The PDK used here is ASAP7 with modified .lib files: the timing, capacitance and power values were changed, while the .lef, .gds and wire RC files are unchanged. All results below are for the modified .lib, and differ from what the original PDK gives.

## src/rtl/apb_pkg.sv

```systemverilog
// apb_pkg: shared widths, peripheral window defaults and bridge FSM state type.
package apb_pkg;
    localparam int DEF_ADDR_WIDTH = 32;
    localparam int DEF_DATA_WIDTH = 32;
    localparam logic [31:0] DEF_APB_BASE = 32'h9300_0000;
    localparam logic [31:0] DEF_APB_SIZE = 32'h0001_0000;
    localparam logic [31:0] GPIO_BASE = 32'h9300_0000;
    typedef enum logic [1:0] {IDLE, SETUP, ACCESS, RESP} apb_bridge_state_t;
endpackage

```

## src/rtl/apb_bridge_if.sv

```systemverilog
// apb_bridge_if: core request/response channel plus APB master signals of the bridge.
interface apb_bridge_if
    import apb_pkg::*;
#(
    parameter int ADDR_WIDTH = DEF_ADDR_WIDTH,
    parameter int DATA_WIDTH = DEF_DATA_WIDTH
);
    logic req_valid;
    logic req_ready;
    logic [ADDR_WIDTH-1:0] req_addr;
    logic req_write;
    logic [DATA_WIDTH-1:0] req_wdata;
    logic resp_valid;
    logic resp_ready;
    logic [DATA_WIDTH-1:0] resp_rdata;
    logic resp_err;
    logic PSEL;
    logic PENABLE;
    logic [ADDR_WIDTH-1:0] PADDR;
    logic PWRITE;
    logic [DATA_WIDTH-1:0] PWDATA;
    logic [DATA_WIDTH-1:0] PRDATA;
    logic PREADY;
    logic PSLVERR;
    modport slave (
        input req_valid, req_addr, req_write, req_wdata, resp_ready, PRDATA, PREADY, PSLVERR,
        output req_ready, resp_valid, resp_rdata, resp_err, PSEL, PENABLE, PADDR, PWRITE, PWDATA
    );
    modport master (
        output req_valid, req_addr, req_write, req_wdata, resp_ready, PRDATA, PREADY, PSLVERR,
        input req_ready, resp_valid, resp_rdata, resp_err, PSEL, PENABLE, PADDR, PWRITE, PWDATA
    );
endinterface

```

## src/rtl/apb_bridge.sv

```systemverilog
// apb_bridge: single-outstanding valid/ready to APB bridge with local rejection of out-of-window addresses.
// Optional ACCESS-phase timeout compiled in with APB_BRIDGE_TIMEOUT_EN.
module apb_bridge
    import apb_pkg::*;
#(
    parameter int DATA_WIDTH = DEF_DATA_WIDTH,
    parameter int ADDR_WIDTH = DEF_ADDR_WIDTH,
    parameter logic [ADDR_WIDTH-1:0] APB_BASE = DEF_APB_BASE,
    parameter logic [ADDR_WIDTH-1:0] APB_SIZE = DEF_APB_SIZE,
    parameter int TIMEOUT_CYCLES = 16
) (
    input logic clk,
    input logic arst,
    apb_bridge_if.slave bus
);
    apb_bridge_state_t state_q, state_d;
    logic [ADDR_WIDTH-1:0] paddr_q, paddr_d;
    logic [DATA_WIDTH-1:0] pwdata_q, pwdata_d, rdata_q, rdata_d;
    logic pwrite_q, pwrite_d, err_q, err_d;
    logic in_win, timeout;
    // One extra bit keeps APB_BASE+APB_SIZE from wrapping at the top of the address space.
    assign in_win = ({1'b0, bus.req_addr} >= {1'b0, APB_BASE}) &&
                    ({1'b0, bus.req_addr} < ({1'b0, APB_BASE} + {1'b0, APB_SIZE}));
`ifdef APB_BRIDGE_TIMEOUT_EN
    localparam int CW = $clog2(TIMEOUT_CYCLES + 1);
    logic [CW-1:0] cnt_q, cnt_d;
    always_comb cnt_d = (state_q == ACCESS && !bus.PREADY) ? cnt_q + CW'(1) : '0;
    assign timeout = state_q == ACCESS && !bus.PREADY && cnt_q == CW'(TIMEOUT_CYCLES - 1);
    always_ff @(posedge clk or posedge arst) begin
        if (arst) cnt_q <= '0;
        else cnt_q <= cnt_d;
    end
`else
    assign timeout = 1'b0;
`endif
    always_comb begin
        state_d = state_q;
        paddr_d = paddr_q;
        pwrite_d = pwrite_q;
        pwdata_d = pwdata_q;
        rdata_d = rdata_q;
        err_d = err_q;
        case (state_q)
            IDLE: if (bus.req_valid) begin
                if (in_win) begin
                    paddr_d = bus.req_addr;
                    pwrite_d = bus.req_write;
                    pwdata_d = bus.req_wdata;
                    state_d = SETUP;
                end else begin
                    rdata_d = '0;
                    err_d = 1'b1;
                    state_d = RESP;
                end
            end
            SETUP: state_d = ACCESS;
            ACCESS: if (bus.PREADY) begin
                rdata_d = (pwrite_q || bus.PSLVERR) ? '0 : bus.PRDATA;
                err_d = bus.PSLVERR;
                state_d = RESP;
            end else if (timeout) begin
                rdata_d = '0;
                err_d = 1'b1;
                state_d = RESP;
            end
            default: state_d = bus.resp_ready ? IDLE : RESP;
        endcase
    end
    always_ff @(posedge clk or posedge arst) begin
        if (arst) begin
            state_q <= IDLE;
            paddr_q <= '0;
            pwrite_q <= 1'b0;
            pwdata_q <= '0;
            rdata_q <= '0;
            err_q <= 1'b0;
        end else begin
            state_q <= state_d;
            paddr_q <= paddr_d;
            pwrite_q <= pwrite_d;
            pwdata_q <= pwdata_d;
            rdata_q <= rdata_d;
            err_q <= err_d;
        end
    end
    // Strobes decode from state so an asynchronous reset drops them at once.
    assign bus.req_ready = state_q == IDLE;
    assign bus.resp_valid = state_q == RESP;
    assign bus.PSEL = state_q == SETUP || state_q == ACCESS;
    assign bus.PENABLE = state_q == ACCESS;
    assign bus.PADDR = paddr_q;
    assign bus.PWRITE = pwrite_q;
    assign bus.PWDATA = pwdata_q;
    assign bus.resp_rdata = rdata_q;
    assign bus.resp_err = err_q;
endmodule

```

## src/flat_wrapper.sv

```systemverilog
// flat-port wrapper written by rule: the top's interface ports become plain ports
module apb_bridge_flat import apb_pkg::*;
#(
    parameter int DATA_WIDTH = DEF_DATA_WIDTH,
    parameter int ADDR_WIDTH = DEF_ADDR_WIDTH,
    parameter logic [ADDR_WIDTH-1:0] APB_BASE = DEF_APB_BASE,
    parameter logic [ADDR_WIDTH-1:0] APB_SIZE = DEF_APB_SIZE,
    parameter int TIMEOUT_CYCLES = 16
)
  (clk, arst, bus_req_valid, bus_req_addr, bus_req_write, bus_req_wdata, bus_resp_ready, bus_PRDATA, bus_PREADY, bus_PSLVERR, bus_req_ready, bus_resp_valid, bus_resp_rdata, bus_resp_err, bus_PSEL, bus_PENABLE, bus_PADDR, bus_PWRITE, bus_PWDATA);
  apb_bridge_if #(.ADDR_WIDTH(ADDR_WIDTH), .DATA_WIDTH(DATA_WIDTH)) bus_i ();
  input logic clk;
  input logic arst;
  input wire logic [$bits(bus_i.req_valid)-1:0] bus_req_valid;
  input wire logic [$bits(bus_i.req_addr)-1:0] bus_req_addr;
  input wire logic [$bits(bus_i.req_write)-1:0] bus_req_write;
  input wire logic [$bits(bus_i.req_wdata)-1:0] bus_req_wdata;
  input wire logic [$bits(bus_i.resp_ready)-1:0] bus_resp_ready;
  input wire logic [$bits(bus_i.PRDATA)-1:0] bus_PRDATA;
  input wire logic [$bits(bus_i.PREADY)-1:0] bus_PREADY;
  input wire logic [$bits(bus_i.PSLVERR)-1:0] bus_PSLVERR;
  output wire logic [$bits(bus_i.req_ready)-1:0] bus_req_ready;
  output wire logic [$bits(bus_i.resp_valid)-1:0] bus_resp_valid;
  output wire logic [$bits(bus_i.resp_rdata)-1:0] bus_resp_rdata;
  output wire logic [$bits(bus_i.resp_err)-1:0] bus_resp_err;
  output wire logic [$bits(bus_i.PSEL)-1:0] bus_PSEL;
  output wire logic [$bits(bus_i.PENABLE)-1:0] bus_PENABLE;
  output wire logic [$bits(bus_i.PADDR)-1:0] bus_PADDR;
  output wire logic [$bits(bus_i.PWRITE)-1:0] bus_PWRITE;
  output wire logic [$bits(bus_i.PWDATA)-1:0] bus_PWDATA;
  assign bus_i.req_valid = bus_req_valid;
  assign bus_i.req_addr = bus_req_addr;
  assign bus_i.req_write = bus_req_write;
  assign bus_i.req_wdata = bus_req_wdata;
  assign bus_i.resp_ready = bus_resp_ready;
  assign bus_i.PRDATA = bus_PRDATA;
  assign bus_i.PREADY = bus_PREADY;
  assign bus_i.PSLVERR = bus_PSLVERR;
  assign bus_req_ready = bus_i.req_ready;
  assign bus_resp_valid = bus_i.resp_valid;
  assign bus_resp_rdata = bus_i.resp_rdata;
  assign bus_resp_err = bus_i.resp_err;
  assign bus_PSEL = bus_i.PSEL;
  assign bus_PENABLE = bus_i.PENABLE;
  assign bus_PADDR = bus_i.PADDR;
  assign bus_PWRITE = bus_i.PWRITE;
  assign bus_PWDATA = bus_i.PWDATA;
  apb_bridge #(.DATA_WIDTH(DATA_WIDTH), .ADDR_WIDTH(ADDR_WIDTH), .APB_BASE(APB_BASE), .APB_SIZE(APB_SIZE), .TIMEOUT_CYCLES(TIMEOUT_CYCLES)) u_core (.clk(clk), .arst(arst), .bus(bus_i));
endmodule
```

## config.mk

```make
export PLATFORM = asap7
export DESIGN_NAME = apb_bridge_flat
export DESIGN_NICKNAME = d
export VERILOG_FILES = /design/src/rtl/apb_pkg.sv /design/src/rtl/apb_bridge_if.sv /design/src/rtl/apb_bridge.sv /design/src/flat_wrapper.sv
export SDC_FILE = /design/constraint.sdc
export NUM_CORES = 1
export LEC_CHECK = 0
export BUFFER_PORTS_ARGS = -buffer_cell BUFx3_ASAP7_75t_R
export CORE_MARGIN = 1.5
export CORE_UTILIZATION = 40
export CORNER = TC
export CTS_CLUSTER_SIZE = 8
export DETAILED_ROUTE_END_ITERATION = 8
export GPL_ROUTABILITY_DRIVEN = 1
export PLACE_DENSITY_LB_ADDON = 0.12
export SLEW_MARGIN = 0
export SYNTH_ARGS = -nofsm -noshare
export SYNTH_HDL_FRONTEND = slang
export SYNTH_SLANG_ARGS = --single-unit
export TC_NLDM_LIB_FILES = /design/modified/asap7sc7p5t_AO_RVT_TT_nldm_211120.lib /design/modified/asap7sc7p5t_INVBUF_RVT_TT_nldm_220122.lib /design/modified/asap7sc7p5t_OA_RVT_TT_nldm_211120.lib /design/modified/asap7sc7p5t_SIMPLE_RVT_TT_nldm_211120.lib /design/modified/asap7sc7p5t_SEQ_RVT_TT_nldm_220123.lib
```

## constraint.sdc

```tcl
# times in ps, capacitances in fF
create_clock -name clk -period 1590 [get_ports clk]
set_input_delay 318 -clock clk [delete_from_list [all_inputs] [get_ports clk]]
set_output_delay 318 -clock clk [all_outputs]
set_load 1 [all_outputs]
```

## asap7_excerpts/config.mk

```make
# From asap7/config.mk (excerpt)
# A value set with ?= is a default, which the design's own settings replace.
export DONT_USE_CELLS          = *x1p*_ASAP7* *xp*_ASAP7*
export DONT_USE_CELLS          += SDF* ICG*
export MIN_ROUTING_LAYER       ?= M2
export MIN_CLK_ROUTING_LAYER   ?= M4
export MAX_ROUTING_LAYER       ?= M7
```

## asap7_excerpts/tech.lef

```lef
# From asap7/lef/asap7_tech_1x_201209.lef (excerpt)
LAYER M2
  TYPE ROUTING ;
  DIRECTION HORIZONTAL ;
  WIDTH 0.018 ;
  PITCH 0.045 0.036 ;
END M2
LAYER M3
  TYPE ROUTING ;
  DIRECTION VERTICAL ;
  PITCH 0.036 ;
  WIDTH 0.018 ;
END M3
LAYER M4
  TYPE ROUTING ;
  DIRECTION HORIZONTAL ;
  PITCH 0.048 ;
  WIDTH 0.024 ;
END M4
LAYER M5
  TYPE ROUTING ;
  DIRECTION VERTICAL ;
  PITCH 0.048 ;
  WIDTH 0.024 ;
END M5
LAYER M6
  TYPE ROUTING ;
  DIRECTION HORIZONTAL ;
  PITCH 0.064 ;
  WIDTH 0.032 ;
END M6
LAYER M7
  TYPE ROUTING ;
  DIRECTION VERTICAL ;
  PITCH 0.064 ;
  WIDTH 0.032 ;
  TYPE ROUTING ;
  DIRECTION VERTICAL ;
END M7
# From asap7/lef/asap7sc7p5t_28_R_1x_220121a.lef (excerpt)
SITE asap7sc7p5t
  CLASS CORE ;
  SIZE 0.054 BY 0.270 ;
END asap7sc7p5t
```

## asap7_excerpts/setRC.tcl

```tcl
# From asap7/setRC.tcl (excerpt)
# Resistance in kohm and capacitance in fF, per um of wire. Final timing uses extracted values instead.
set_layer_rc -layer M2 -resistance 4.62311E-02 -capacitance 1.84542E-01
set_layer_rc -layer M3 -resistance 3.63251E-02 -capacitance 1.53955E-01
set_layer_rc -layer M4 -resistance 2.03083E-02 -capacitance 1.89434E-01
set_layer_rc -layer M5 -resistance 1.93005E-02 -capacitance 1.71593E-01
set_layer_rc -layer M6 -resistance 1.18619E-02 -capacitance 1.76146E-01
set_layer_rc -layer M7 -resistance 1.25311E-02 -capacitance 1.47030E-01
set_wire_rc -signal -resistance 3.23151E-02 -capacitance 1.73323E-01
set_wire_rc -clock -resistance 5.13971E-02 -capacitance 1.44549E-01
```

## asap7_excerpts/modified/cells.lib

```liberty
/* modified .lib (not the original values) */
/* An excerpt, not the whole library; the values are the modified ones that the flow read. It holds,
   for a selection of cell families, the type with the most instances after synthesis. Some cells of
   the worst setup path after layout are included. Some of that path's arcs have their delay table,
   with only the index points near the path's slews and loads. The other tables are samples, cut to
   their first index points. All files have the units and conditions of the first. Other cells,
   attributes and tables are omitted. */
/* /design/modified/asap7sc7p5t_AO_RVT_TT_nldm_211120.lib (modified) */
library (asap7sc7p5t_AO_RVT_TT_nldm_211120) {
  delay_model : table_lookup;
  capacitive_load_unit (1,ff);
  leakage_power_unit : "1pW";
  time_unit : "1ps";
  voltage_unit : "1V";
  nom_voltage : 0.7;
  lu_table_template (delay_template_7x7_x1) {
    variable_1 : input_net_transition;
    variable_2 : total_output_net_capacitance;
  }
  cell (AO221x1_ASAP7_75t_R) {
    area : 0.1458;
    leakage_power () {
      value : 135.802;
    }
    pin (Y) {
      direction : output;
      function : "(A1 * A2) + (B1 * B2) + (C)";
      timing () {
        related_pin : "A1";
        timing_sense : positive_unate;
        timing_type : combinational;
        cell_rise (delay_template_7x7_x1) {
          index_1 ("5, 10, 20");
          index_2 ("0.72, 1.44");
          values ( \
            "24.5208, 28.165", \
            "25.9006, 29.5416", \
            "29.0253, 32.6748" \
          );
        }
      }
    }
    pin (A1) {
      direction : input;
      capacitance : 0.476629;
    }
    pin (A2) {
      direction : input;
      capacitance : 0.441982;
    }
    pin (B1) {
      direction : input;
      capacitance : 0.523014;
    }
    pin (B2) {
      direction : input;
      capacitance : 0.489804;
    }
    pin (C) {
      direction : input;
      capacitance : 0.486475;
    }
  }
}
/* /design/modified/asap7sc7p5t_INVBUF_RVT_TT_nldm_220122.lib (modified) */
library (asap7sc7p5t_INVBUF_RVT_TT_nldm_211120) {
  lu_table_template (delay_template_7x7_x1) {
    variable_1 : input_net_transition;
    variable_2 : total_output_net_capacitance;
  }
  cell (BUFx2_ASAP7_75t_R) {
    area : 0.0729;
    leakage_power () {
      value : 145.976;
    }
    pin (Y) {
      direction : output;
      function : "A";
    }
    pin (A) {
      direction : input;
      capacitance : 0.448794;
    }
  }
  cell (BUFx3_ASAP7_75t_R) {
    area : 0.08748;
    pin (Y) {
      direction : output;
      function : "A";
      timing () {
        related_pin : "A";
        timing_sense : positive_unate;
        timing_type : combinational;
        cell_fall (delay_template_7x7_x1) {
          index_1 ("5, 10, 20, 40");
          index_2 ("1.44, 2.88, 5.76, 11.52, 23.04, 46.08, 92.16");
          values ( \
            "21.7977, 24.7154, 29.6393, 38.3508, 54.9739, 87.7972, 153.237", \
            "24.0161, 26.942, 31.8639, 40.605, 57.2386, 90.0828, 155.54", \
            "28.8495, 31.7497, 36.6444, 45.1637, 61.782, 94.5916, 160.044", \
            "36.9795, 40.0305, 45.0874, 53.861, 70.3226, 103.076, 168.514" \
          );
        }
      }
    }
    pin (A) {
      direction : input;
      capacitance : 0.528856;
    }
  }
  cell (INVx1_ASAP7_75t_R) {
    area : 0.04374;
    leakage_power () {
      value : 54.2283;
    }
    pin (Y) {
      direction : output;
      function : "!A";
      timing () {
        related_pin : "A";
        timing_sense : negative_unate;
        timing_type : combinational;
        cell_rise (delay_template_7x7_x1) {
          index_1 ("5, 10");
          index_2 ("0.72, 1.44, 2.88");
          values ( \
            "10.9824, 15.6476, 24.765", \
            "13.832, 18.4693, 27.5275" \
          );
        }
      }
    }
    pin (A) {
      direction : input;
      capacitance : 0.669522;
    }
  }
}
/* /design/modified/asap7sc7p5t_OA_RVT_TT_nldm_211120.lib (modified) */
library (asap7sc7p5t_OA_RVT_TT_nldm_211120) {
  lu_table_template (delay_template_7x7_x1) {
    variable_1 : input_net_transition;
    variable_2 : total_output_net_capacitance;
  }
  power_lut_template (power_template_7x7_x1) {
    variable_1 : input_transition_time;
    variable_2 : total_output_net_capacitance;
  }
  cell (OA21x2_ASAP7_75t_R) {
    area : 0.10206;
    leakage_power () {
      value : 165.374;
    }
    pin (Y) {
      direction : output;
      function : "(A1 * B) + (A2 * B)";
      timing () {
        related_pin : "A2";
        timing_sense : positive_unate;
        timing_type : combinational;
        cell_rise (delay_template_7x7_x1) {
          index_1 ("160, 320");
          index_2 ("1.44, 2.88");
          values ( \
            "60.1578, 65.2746", \
            "75.7798, 81.4885" \
          );
        }
      }
      internal_power () {
        related_pin : "B";
        when : "(!A1 * A2)";
        rise_power (power_template_7x7_x1) {
          index_1 ("5, 10");
          index_2 ("1.44, 2.88, 5.76");
          values ( \
            "0.128724, 0.134944, 0.141256", \
            "0.12598, 0.132013, 0.138485" \
          );
        }
      }
    }
    pin (A1) {
      direction : input;
      capacitance : 0.582418;
    }
    pin (A2) {
      direction : input;
      capacitance : 0.614136;
    }
    pin (B) {
      direction : input;
      capacitance : 0.601287;
    }
  }
}
/* /design/modified/asap7sc7p5t_SIMPLE_RVT_TT_nldm_211120.lib (modified) */
library (asap7sc7p5t_SIMPLE_RVT_TT_nldm_211120) {
  lu_table_template (delay_template_7x7_x1) {
    variable_1 : input_net_transition;
    variable_2 : total_output_net_capacitance;
  }
  power_lut_template (power_template_7x7_x1) {
    variable_1 : input_transition_time;
    variable_2 : total_output_net_capacitance;
  }
  cell (AND2x2_ASAP7_75t_R) {
    area : 0.08748;
    leakage_power () {
      value : 218.688;
    }
    pin (Y) {
      direction : output;
      function : "(A * B)";
      timing () {
        related_pin : "A";
        timing_sense : positive_unate;
        timing_type : combinational;
        cell_rise (delay_template_7x7_x1) {
          index_1 ("5, 10, 20");
          index_2 ("1.44, 2.88");
          values ( \
            "27.0778, 32.0709", \
            "28.7657, 33.7438", \
            "31.9826, 36.9521" \
          );
        }
      }
    }
    pin (A) {
      direction : input;
      capacitance : 0.492993;
    }
    pin (B) {
      direction : input;
      capacitance : 0.536848;
    }
  }
  cell (NAND2x1_ASAP7_75t_R) {
    area : 0.08748;
    leakage_power () {
      value : 156.013;
    }
    pin (Y) {
      direction : output;
      function : "(!A) + (!B)";
      timing () {
        related_pin : "A";
        timing_sense : negative_unate;
        timing_type : combinational;
        cell_rise (delay_template_7x7_x1) {
          index_1 ("5, 10, 20");
          index_2 ("0.72, 1.44");
          values ( \
            "11.1035, 14.2752", \
            "12.939, 16.2148", \
            "16.8532, 20.0673" \
          );
        }
      }
    }
    pin (A) {
      direction : input;
      capacitance : 1.109;
    }
    pin (B) {
      direction : input;
      capacitance : 1.10917;
    }
  }
  cell (NOR2x1_ASAP7_75t_R) {
    area : 0.08748;
    leakage_power () {
      value : 82.8834;
    }
    pin (Y) {
      direction : output;
      function : "(!A * !B)";
    }
    pin (A) {
      direction : input;
      capacitance : 1.09148;
    }
    pin (B) {
      direction : input;
      capacitance : 1.10873;
    }
  }
  cell (NOR3x2_ASAP7_75t_R) {
    area : 0.2916;
    pin (Y) {
      direction : output;
      function : "(!A * !B * !C)";
      timing () {
        related_pin : "C";
        timing_sense : negative_unate;
        timing_type : combinational;
        cell_rise (delay_template_7x7_x1) {
          index_1 ("80, 160");
          index_2 ("23.04, 46.08, 92.16");
          values ( \
            "81.7783, 134.297, 239.008", \
            "96.6727, 151.754, 256.672" \
          );
        }
      }
    }
    pin (A) {
      direction : input;
      capacitance : 2.90251;
    }
    pin (B) {
      direction : input;
      capacitance : 2.83851;
    }
    pin (C) {
      direction : input;
      capacitance : 2.61849;
    }
  }
  cell (OR4x1_ASAP7_75t_R) {
    area : 0.10206;
    leakage_power () {
      value : 165.218;
    }
    pin (Y) {
      direction : output;
      function : "(A) + (B) + (C) + (D)";
      timing () {
        related_pin : "D";
        timing_sense : positive_unate;
        timing_type : combinational;
        cell_fall (delay_template_7x7_x1) {
          index_1 ("5, 10, 20");
          index_2 ("0.72, 1.44, 2.88");
          values ( \
            "50.9769, 56.6353, 65.8077", \
            "52.3816, 58.0225, 67.1936", \
            "54.9731, 60.6431, 69.8132" \
          );
        }
      }
      internal_power () {
        related_pin : "D";
        rise_power (power_template_7x7_x1) {
          index_1 ("5, 10, 20");
          index_2 ("0.72, 1.44");
          values ( \
            "0.0846518, 0.0881346", \
            "0.081946, 0.0852625", \
            "0.0784518, 0.0808627" \
          );
        }
      }
    }
    pin (A) {
      direction : input;
      capacitance : 0.494825;
    }
    pin (B) {
      direction : input;
      capacitance : 0.45804;
    }
    pin (C) {
      direction : input;
      capacitance : 0.454655;
    }
    pin (D) {
      direction : input;
      capacitance : 0.470803;
    }
  }
  cell (OR5x1_ASAP7_75t_R) {
    area : 0.11664;
    pin (Y) {
      direction : output;
      function : "(A) + (B) + (C) + (D) + (E)";
      timing () {
        related_pin : "E";
        timing_sense : positive_unate;
        timing_type : combinational;
        cell_fall (delay_template_7x7_x1) {
          index_1 ("20, 40");
          index_2 ("0.72, 1.44");
          values ( \
            "67.2966, 73.5879", \
            "71.7871, 78.0974" \
          );
        }
      }
    }
    pin (A) {
      direction : input;
      capacitance : 0.428829;
    }
    pin (B) {
      direction : input;
      capacitance : 0.389824;
    }
    pin (C) {
      direction : input;
      capacitance : 0.388445;
    }
    pin (D) {
      direction : input;
      capacitance : 0.388968;
    }
    pin (E) {
      direction : input;
      capacitance : 0.419934;
    }
  }
  cell (TIEHIx1_ASAP7_75t_R) {
    area : 0.04374;
    leakage_power () {
      value : 0.876833;
    }
    pin (H) {
      direction : output;
      function : "1";
    }
  }
  cell (XOR2x2_ASAP7_75t_R) {
    area : 0.16038;
    leakage_power () {
      value : 435.517;
    }
    pin (Y) {
      direction : output;
      function : "(A * !B) + (!A * B)";
      timing () {
        related_pin : "A";
        timing_sense : positive_unate;
        timing_type : combinational;
        when : "!B";
        cell_rise (delay_template_7x7_x1) {
          index_1 ("5, 10, 20");
          index_2 ("1.44, 2.88, 5.76");
          values ( \
            "29.5646, 34.5786, 43.1718", \
            "31.1128, 36.1234, 44.7165", \
            "33.9835, 38.9708, 47.5339" \
          );
        }
      }
    }
    pin (A) {
      direction : input;
      capacitance : 0.837962;
    }
    pin (B) {
      direction : input;
      capacitance : 0.884548;
    }
  }
}
/* /design/modified/asap7sc7p5t_SEQ_RVT_TT_nldm_220123.lib (modified) */
library (asap7sc7p5t_SEQ_RVT_TT_nldm_220123) {
  lu_table_template (delay_template_7x7) {
    variable_1 : input_net_transition;
    variable_2 : total_output_net_capacitance;
  }
  power_lut_template (passive_power_template_7x1) {
    variable_1 : input_transition_time;
  }
  cell (DFFASRHQNx1_ASAP7_75t_R) {
    area : 0.37908;
    leakage_power () {
      value : 317.411;
    }
    pin (QN) {
      direction : output;
      function : "IQN";
      timing () {
        related_pin : "CLK";
        timing_sense : non_unate;
        timing_type : rising_edge;
        cell_rise (delay_template_7x7) {
          index_1 ("5, 10");
          index_2 ("0.72, 1.44");
          values ( \
            "69.2361, 76.238", \
            "71.5644, 78.5641" \
          );
        }
      }
    }
    pin (CLK) {
      direction : input;
      capacitance : 0.499931;
      internal_power () {
        when : "(!D * !RESETN * !SETN * !QN)";
        rise_power (passive_power_template_7x1) {
          index_1 ("5, 10, 20");
          values ( \
            "0.208271, 0.206004, 0.202198" \
          );
        }
      }
    }
    pin (D) {
      direction : input;
      capacitance : 0.606613;
    }
    pin (RESETN) {
      direction : input;
      capacitance : 0.798973;
    }
    pin (SETN) {
      direction : input;
      capacitance : 1.16581;
    }
    ff (IQN,IQNN) {
      clear : "!SETN";
      clocked_on : "CLK";
      next_state : "!D";
      preset : "!RESETN";
    }
  }
}
```

The following results are with the modified .lib, not the original.
After elaboration in Yosys (flattened, before gate mapping)
Cells that the tools add are included.
{"block": "totals", "word_cells": 36, "inputBits": 103, "out_inout_bits": 102, "regBits": 100}
{"block": "classes", "n_reduce_logical": 8, "n_eq_ne": 6, "magnitude_cmp": 2, "n_mux": 14}
{"op": "$mux 32", "n": 4}
{"op": "$pmux 32 s2", "n": 1}
{"op": "$ge 32x32->1 const B", "n": 1}
{"op": "$lt 32x32->1 const B", "n": 1}
{"op": "$mux 2", "n": 4}
{"op": "$ne 2x2->1 const B", "n": 3}
{"op": "$pmux 2 s3", "n": 1}
{"op": "$eq 2x2->1 const B", "n": 2}
{"op": "$reduce_and 4->1", "n": 1}
{"op": "$mux 1", "n": 3}
{"op": "$reduce_and 3->1", "n": 1}
{"op": "$eq 2x1->1 const B", "n": 1}
{"op": "$logic_not 2->1", "n": 1}
{"op": "$logic_or 1x1->1", "n": 2}
{"op": "$pmux 1 s2", "n": 1}
{"op": "$reduce_and 2->1", "n": 1}
{"op": "$reduce_bool 2->1", "n": 1}
{"op": "$logic_and 1x1->1", "n": 1}

Depth between registers and ports, before layout
{"block": "depth", "word_depth": 5, "ltp_mapped": 8, "ltp_nobuf": 4}

Least setup slack after synthesis
Ideal clock, no wire load.
{"block": "synth_timing", "path_type": "input -> register", "start": "input port bus_req_addr[23]", "end": "register u_core.paddr_q[24], in the netlist u_core.bus.PADDR[24]", "arrival_ps": 588.2, "setup_ps": 37.9, "stages": 6, "t_required_ps": 1552.1, "slack_ps": 963.9, "n_path_buf": 2, "path_cell_list": "OR4x1 OR5x1 BUFx6f OR3x2 BUFx12f NAND2x1"}
{"block": "synth_via", "elab_chain_len": 3, "elab_cells_between_ends": 4, "cone_classes": "order compare (2); reduce/logical (2)"}
{"element": "from (decl)", "line": "flat_wrapper.sv:15", "rtl": "input wire logic [$bits(bus_i.req_addr)-1:0] bus_req_addr;"}
{"element": "$ge 32x32->1 or $lt 32x32->1 (tied branches)", "line": "apb_bridge.sv:22, apb_bridge.sv:23"}
{"element": "$logic_and 1x1->1 (*)", "line": "apb_bridge.sv:22", "rtl": "assign in_win = ({1'b0, bus.req_addr} >= {1'b0, APB_BASE}) &&"}
{"element": "$reduce_and 3->1 (no source line) (*)"}
{"element": "to (signal assigned)", "line": "apb_bridge.sv:79", "rtl": "paddr_q <= paddr_d;"}
{"element": "to (decl)", "line": "apb_bridge.sv:17", "rtl": "logic [ADDR_WIDTH-1:0] paddr_q, paddr_d;"}
Every way passes the cells marked *; elsewhere a longest branch is shown, timed or not.
A chain may end at the register's enable or synchronous reset.

Worst setup path in the final report
{"block": "layout_timing", "start": "input port bus_req_addr[23]", "end": "register u_core.pwrite_q, in the netlist u_core.bus.PWRITE"}
{"block": "layout_via", "elab_chain_len": 3, "elab_cells_between_ends": 4, "cone_classes": "order compare (2); reduce/logical (2)"}
{"element": "$ge 32x32->1 or $lt 32x32->1 (tied branches)", "line": "apb_bridge.sv:22, apb_bridge.sv:23"}
{"element": "$logic_and 1x1->1 (*)", "line": "apb_bridge.sv:22"}
{"element": "$reduce_and 3->1 (no source line) (*)"}
{"element": "to (signal assigned)", "line": "apb_bridge.sv:80", "rtl": "pwrite_q <= pwrite_d;"}
{"element": "to (decl)", "line": "apb_bridge.sv:19", "rtl": "logic pwrite_q, pwrite_d, err_q, err_d;"}
Marked as above.

Use of the excerpt's cells after synthesis
{"lib_cell": "INVx1", "n": 109, "total_area_um2": 4.768}
{"lib_cell": "DFFASRHQNx1", "n": 100, "total_area_um2": 37.908}
{"lib_cell": "OR4x1", "n": 53, "total_area_um2": 5.409}
{"lib_cell": "OA21x2", "n": 49, "total_area_um2": 5.001}
{"lib_cell": "AND2x2", "n": 40, "total_area_um2": 3.499}
{"lib_cell": "NOR2x1", "n": 35, "total_area_um2": 3.062}
{"lib_cell": "AO221x1", "n": 32, "total_area_um2": 4.666}
{"lib_cell": "BUFx2", "n": 29, "total_area_um2": 2.114}
{"lib_cell": "NAND2x1", "n": 7, "total_area_um2": 0.612}
{"lib_cell": "OR5x1", "n": 2, "total_area_um2": 0.233}
{"lib_cell": "NOR3x2", "n": 1, "total_area_um2": 0.292}
{"lib_cell": "XOR2x2", "n": 1, "total_area_um2": 0.160}
{"lib_cell": "BUFx3", "n": 1, "total_area_um2": 0.087}
{"lib_cell": "TIEHIx1", "n": 1, "total_area_um2": 0.044}
{"lib_cell": "types not in the excerpt (12)", "n": 23, "total_area_um2": 3.397}
{"lib_cell": "all cells", "n": 483, "total_area_um2": 71.252}

Cell delays on the worst setup path of the routed design
With extracted wires. A load is pins plus wire; the timer also models wire resistance, so a delay can differ from the table's value at that load.
{"block": "layout_path_start", "path_type": "input -> register", "port_arrival_ps": 318.0}
{"lib_cell": "BUFx3", "pins": "A->Y", "edge_in_out": "fall->fall", "input_wire_delay_ps": 0.1, "in_slew_ps": 0.2, "load_fF": 0.58, "arc_delay_ps": 17.9}
{"lib_cell": "OR4x1", "pins": "D->Y", "edge_in_out": "fall->fall", "input_wire_delay_ps": 0.0, "in_slew_ps": 8.1, "load_fF": 1.08, "arc_delay_ps": 54.7}
{"lib_cell": "OR5x1", "pins": "E->Y", "edge_in_out": "fall->fall", "input_wire_delay_ps": 0.1, "in_slew_ps": 23.0, "load_fF": 0.98, "arc_delay_ps": 70.2}
{"lib_cell": "BUFx3", "pins": "A->Y", "edge_in_out": "fall->fall", "input_wire_delay_ps": 0.1, "in_slew_ps": 24.9, "load_fF": 35.28, "arc_delay_ps": 72.4}
{"lib_cell": "NOR3x2", "pins": "C->Y", "edge_in_out": "fall->rise", "input_wire_delay_ps": 3.6, "in_slew_ps": 124.7, "load_fF": 37.84, "arc_delay_ps": 112.0}
{"lib_cell": "OA21x2", "pins": "A2->Y", "edge_in_out": "rise->rise", "input_wire_delay_ps": 28.8, "in_slew_ps": 250.3, "load_fF": 0.97, "arc_delay_ps": 67.2}
{"block": "layout_path_end", "arrival_ps": 745.3, "t_required_ps": 1649.9, "slack_ps": 904.6}

The following results are with the modified .lib, not the original.
==> impl_metrics.tcl <==
set metrics [dict create \
    crit_arrival_ps 745 \
    synth-main-ff-cell "DFFASRHQNx1" \
    rrSetupSlack_ps 1030 \
    fmax_mhz 1460 \
    path_cells "BUFx3 -> OR4x1 -> OR5x1 -> BUFx3 -> NOR3x2 -> OA21x2" \
    ys_types 26 \
    finalSetupTns_ps 0 \
    crit_buf_inv 2 \
    clockBufferDepth 2 \
    grt_max_degree 61 \
    dpl.hpwl_mm 1.36 \
    worst_slew_pin_slew_ps 275 \
    io_buffers 204 \
    num-fill-cells 924 \
    worstHoldEndpoint "u_core.bus.PADDR[28]" \
    die_h_um 16.3 \
    p_sw_uw 67.0 \
    p_int_uw 86.7 \
    syn_inst 483 \
    cts_root_buf "BUFx4" \
    grt_pass1_vias 5363 \
    holdCritStartpoint "u_core.bus.PADDR[28]" \
    viasPerCell 6.49 \
    cap_violations 0 \
    peakVddDrop_v 0.000560 \
    start_kind "input pin" \
    worst_r2r_endpoint "u_core.bus.PWDATA[31]" \
    crit_top_cell "BUFx3" \
    min_path_cells 1 \
    synth_area_leader_cell "DFFASRHQNx1" \
    maxSlewViolCount 0 \
    dpl_cell_area_um2 93.1 \
    synthTopCellsByCount "INVx1 (109), DFFASRHQNx1 (100), OR4x1 (53), OA21x2 (49), AND2x2 (40)" \
    hold_viol 0 \
    first_pass_iters 4 \
    async_reset_ff_share_pct 100 \
    num_rows 48 \
    cts.sink_count 100 \
    switching_share_pct 43.6 \
    wl_m4_um 232 \
    stdcell_area_um2 94.5 \
    p_per_area_nw_per_um2 1630 \
    finalCritPeriodShare_pct 43.1 \
    final_nets 868 \
    status "complete, no violations" \
    cts_setup_buffers 0 \
    crit_type "in2reg" \
    crit_path_top_delay_cell "NOR3x2" \
    syn_area_per_cell_um2 0.148 \
    drtIter0Drc 170 \
    dpl.cell_count 850 \
    setup_viol 0 \
    syn_area_um2 71.3 \
    htree_levels 3 \
    wl_m2_um 632 \
    m3WireLength_um 825 \
    dieArea_um2 267 \
    initial_utilization_pct 41.4 \
    timing.hold.ws_ps 72.4 \
    yosysTopAreaCellShare_pct 53.2 \
    stdcell_count 866 \
    synth_most_common_cell "INVx1" \
    coreArea_um2 172 \
    synth_warnings 1 \
    worstRegToRegCells 5 \
    grt_pass1_wl_mm 2.78 \
    regArea_um2 37.9 \
    ant_nets 0 \
    cts_tree "done" \
    n_antenna_cell 0 \
    hp-class "reg2reg" \
    clk_latency_ps 86 \
    ys_seq_elements 100 \
    wl_per_cell_um 2.13 \
    crit_required_ps 1650 \
    cpPeakStageDelay_ps 112 \
    p_seq_share_pct 42.5 \
    worst_setup_path_end_kind "register" \
    ctsResizeCount 0 \
    drive_gt1_share_pct 42.6 \
    clk_pin_slew_ps 39 \
    rsz0062_at_grt "no" \
    cts_hold_buffers 0 \
    synth_area_leaders "DFFASRHQNx1 (53%), OR4x1 (7.6%), OA21x2 (7.0%)" \
    grt_overflow 0 \
    cp_max_fo 51 \
    post-route-drc-count 0 \
    io_pins 205 \
    comb_power_share_pct 35.6 \
    routed_wl_mm 1.84 \
    route.vias.total 5619 \
    routabilityCongestion 0.556 \
    cp.depth 6 \
    slew_headroom_pct 14.2 \
    grt_util_all_layers_pct 8.19 \
    syn2layout_area_growth_pct 32.7 \
    multi_input_area_um2 24.8 \
    r2r_start "u_core.state_q[0]" \
    clock_skew_ps 4.47 \
    leakage_uw 0.0886 \
    seq_area_frac_synth_pct 53.2 \
    min_period_ps 685 \
    cts_buffers 9 \
    die_w_um 16.3 \
    power_frac_clock_pct 22.0 \
    crit_family "simple AND/OR/NAND/NOR gates" \
]
[worst max path at each step]
stage                           from                     to  slack (ps)
finish              bus_req_addr[23]      u_core.bus.PWRITE         905
global route        bus_req_addr[23]      u_core.bus.PWRITE         903
CTS                 bus_req_addr[23]      u_core.bus.PWRITE         919
detailed placement  bus_req_addr[23]  u_core.bus.PWDATA[14]         816
global placement    bus_req_addr[23]  u_core.bus.PWDATA[14]         820
floorplan                       arst    u_core.bus.PADDR[0]         815
[per-layer routing]
metal	track usage, %	up-vias	share of wire [%]
M2	16.6	3050	34
M1	-	2038	-
M5	4.47	0	8.3
M4	4.31	136	13
M6	0	0	0
M3	15.2	395	45
M7	0	-	0
[power by group through the flow]
| stage | logic [uW] | registers (uW) | clock network (uW) |
|---|---|---|---|
| after floorplan | 32.9 | 64.4 | 0 |
| after global placement | 54.4 | 66.4 | 0 |
| after detailed placement | 55.0 | 66.8 | 0 |
| after CTS | 55.3 | 65.3 | 34.8 |
| after global routing | 58.5 | 66.2 | 36.9 |
| final | 54.7 | 65.3 | 33.8 |
[metrics by stage]
stage	total power, uW	setup slack [ps]	utilization (%)
CTS	155	919	54.9
global route	162	903	54.9
floorplan	97.3	815	-
detailed placement	122	816	54.1
finish	154	905	54.9
global placement	121	820	54.1
[state kept, by name, summed over array words and instances, names as in the netlist]
name / cells
u_core.bus.PADDR: 32
u_core.bus.PWRITE: 1
u_core.state_q: 2
u_core.bus.PWDATA: 32
u_core.bus.resp_err: 1
u_core.bus.resp_rdata: 32
[cells by family (layout without fill, tap and decap cells)]
family / after synthesis / after routing / synth area share [%]
simple gates: 148 / 148 / 20.2
buf+inv: 148 / 336 / 12.0
flops: 100 / 100 / 53.2
compound gates: 85 / 85 / 14.3
other cells: 1 / 100 / 0.0614
xor+xnor: 1 / 1 / 0.225
[layout make-up]
cell class / count / share of cell area, %
Tap cell: 96 / 2.96
Clock inverter: 5 / 0.355
Clock buffer: 11 / 1.16
Tie cell: 100 / 4.63
Sequential cell: 100 / 40.1
Timing Repair Buffer: 211 / 19.5
Multi-Input combinational cell: 234 / 26.2
Inverter: 109 / 5.09
[layout by cell type (no fill, tap or decap)]
master / count
AND2x2: 40
OA211x2: 1
AOI221x1: 1
AND5x1: 1
BUFx4: 9
OR4x1: 53
INVx4: 1
INVx2: 4
NOR2x1: 35
AND4x1: 1
OA21x2: 49
AO21x1: 1
DFFASRHQNx1: 100
OR5x1: 2
BUFx3: 213
NOR3x2: 1
AND2x4: 6
XOR2x2: 1
NAND2x1: 7
OR2x2: 1
TIEHIx1: 100
AO221x1: 32
AO22x1: 1
OR3x2: 1
INVx5: 1
INVx1: 108
(Power assumes the default switching activity.)
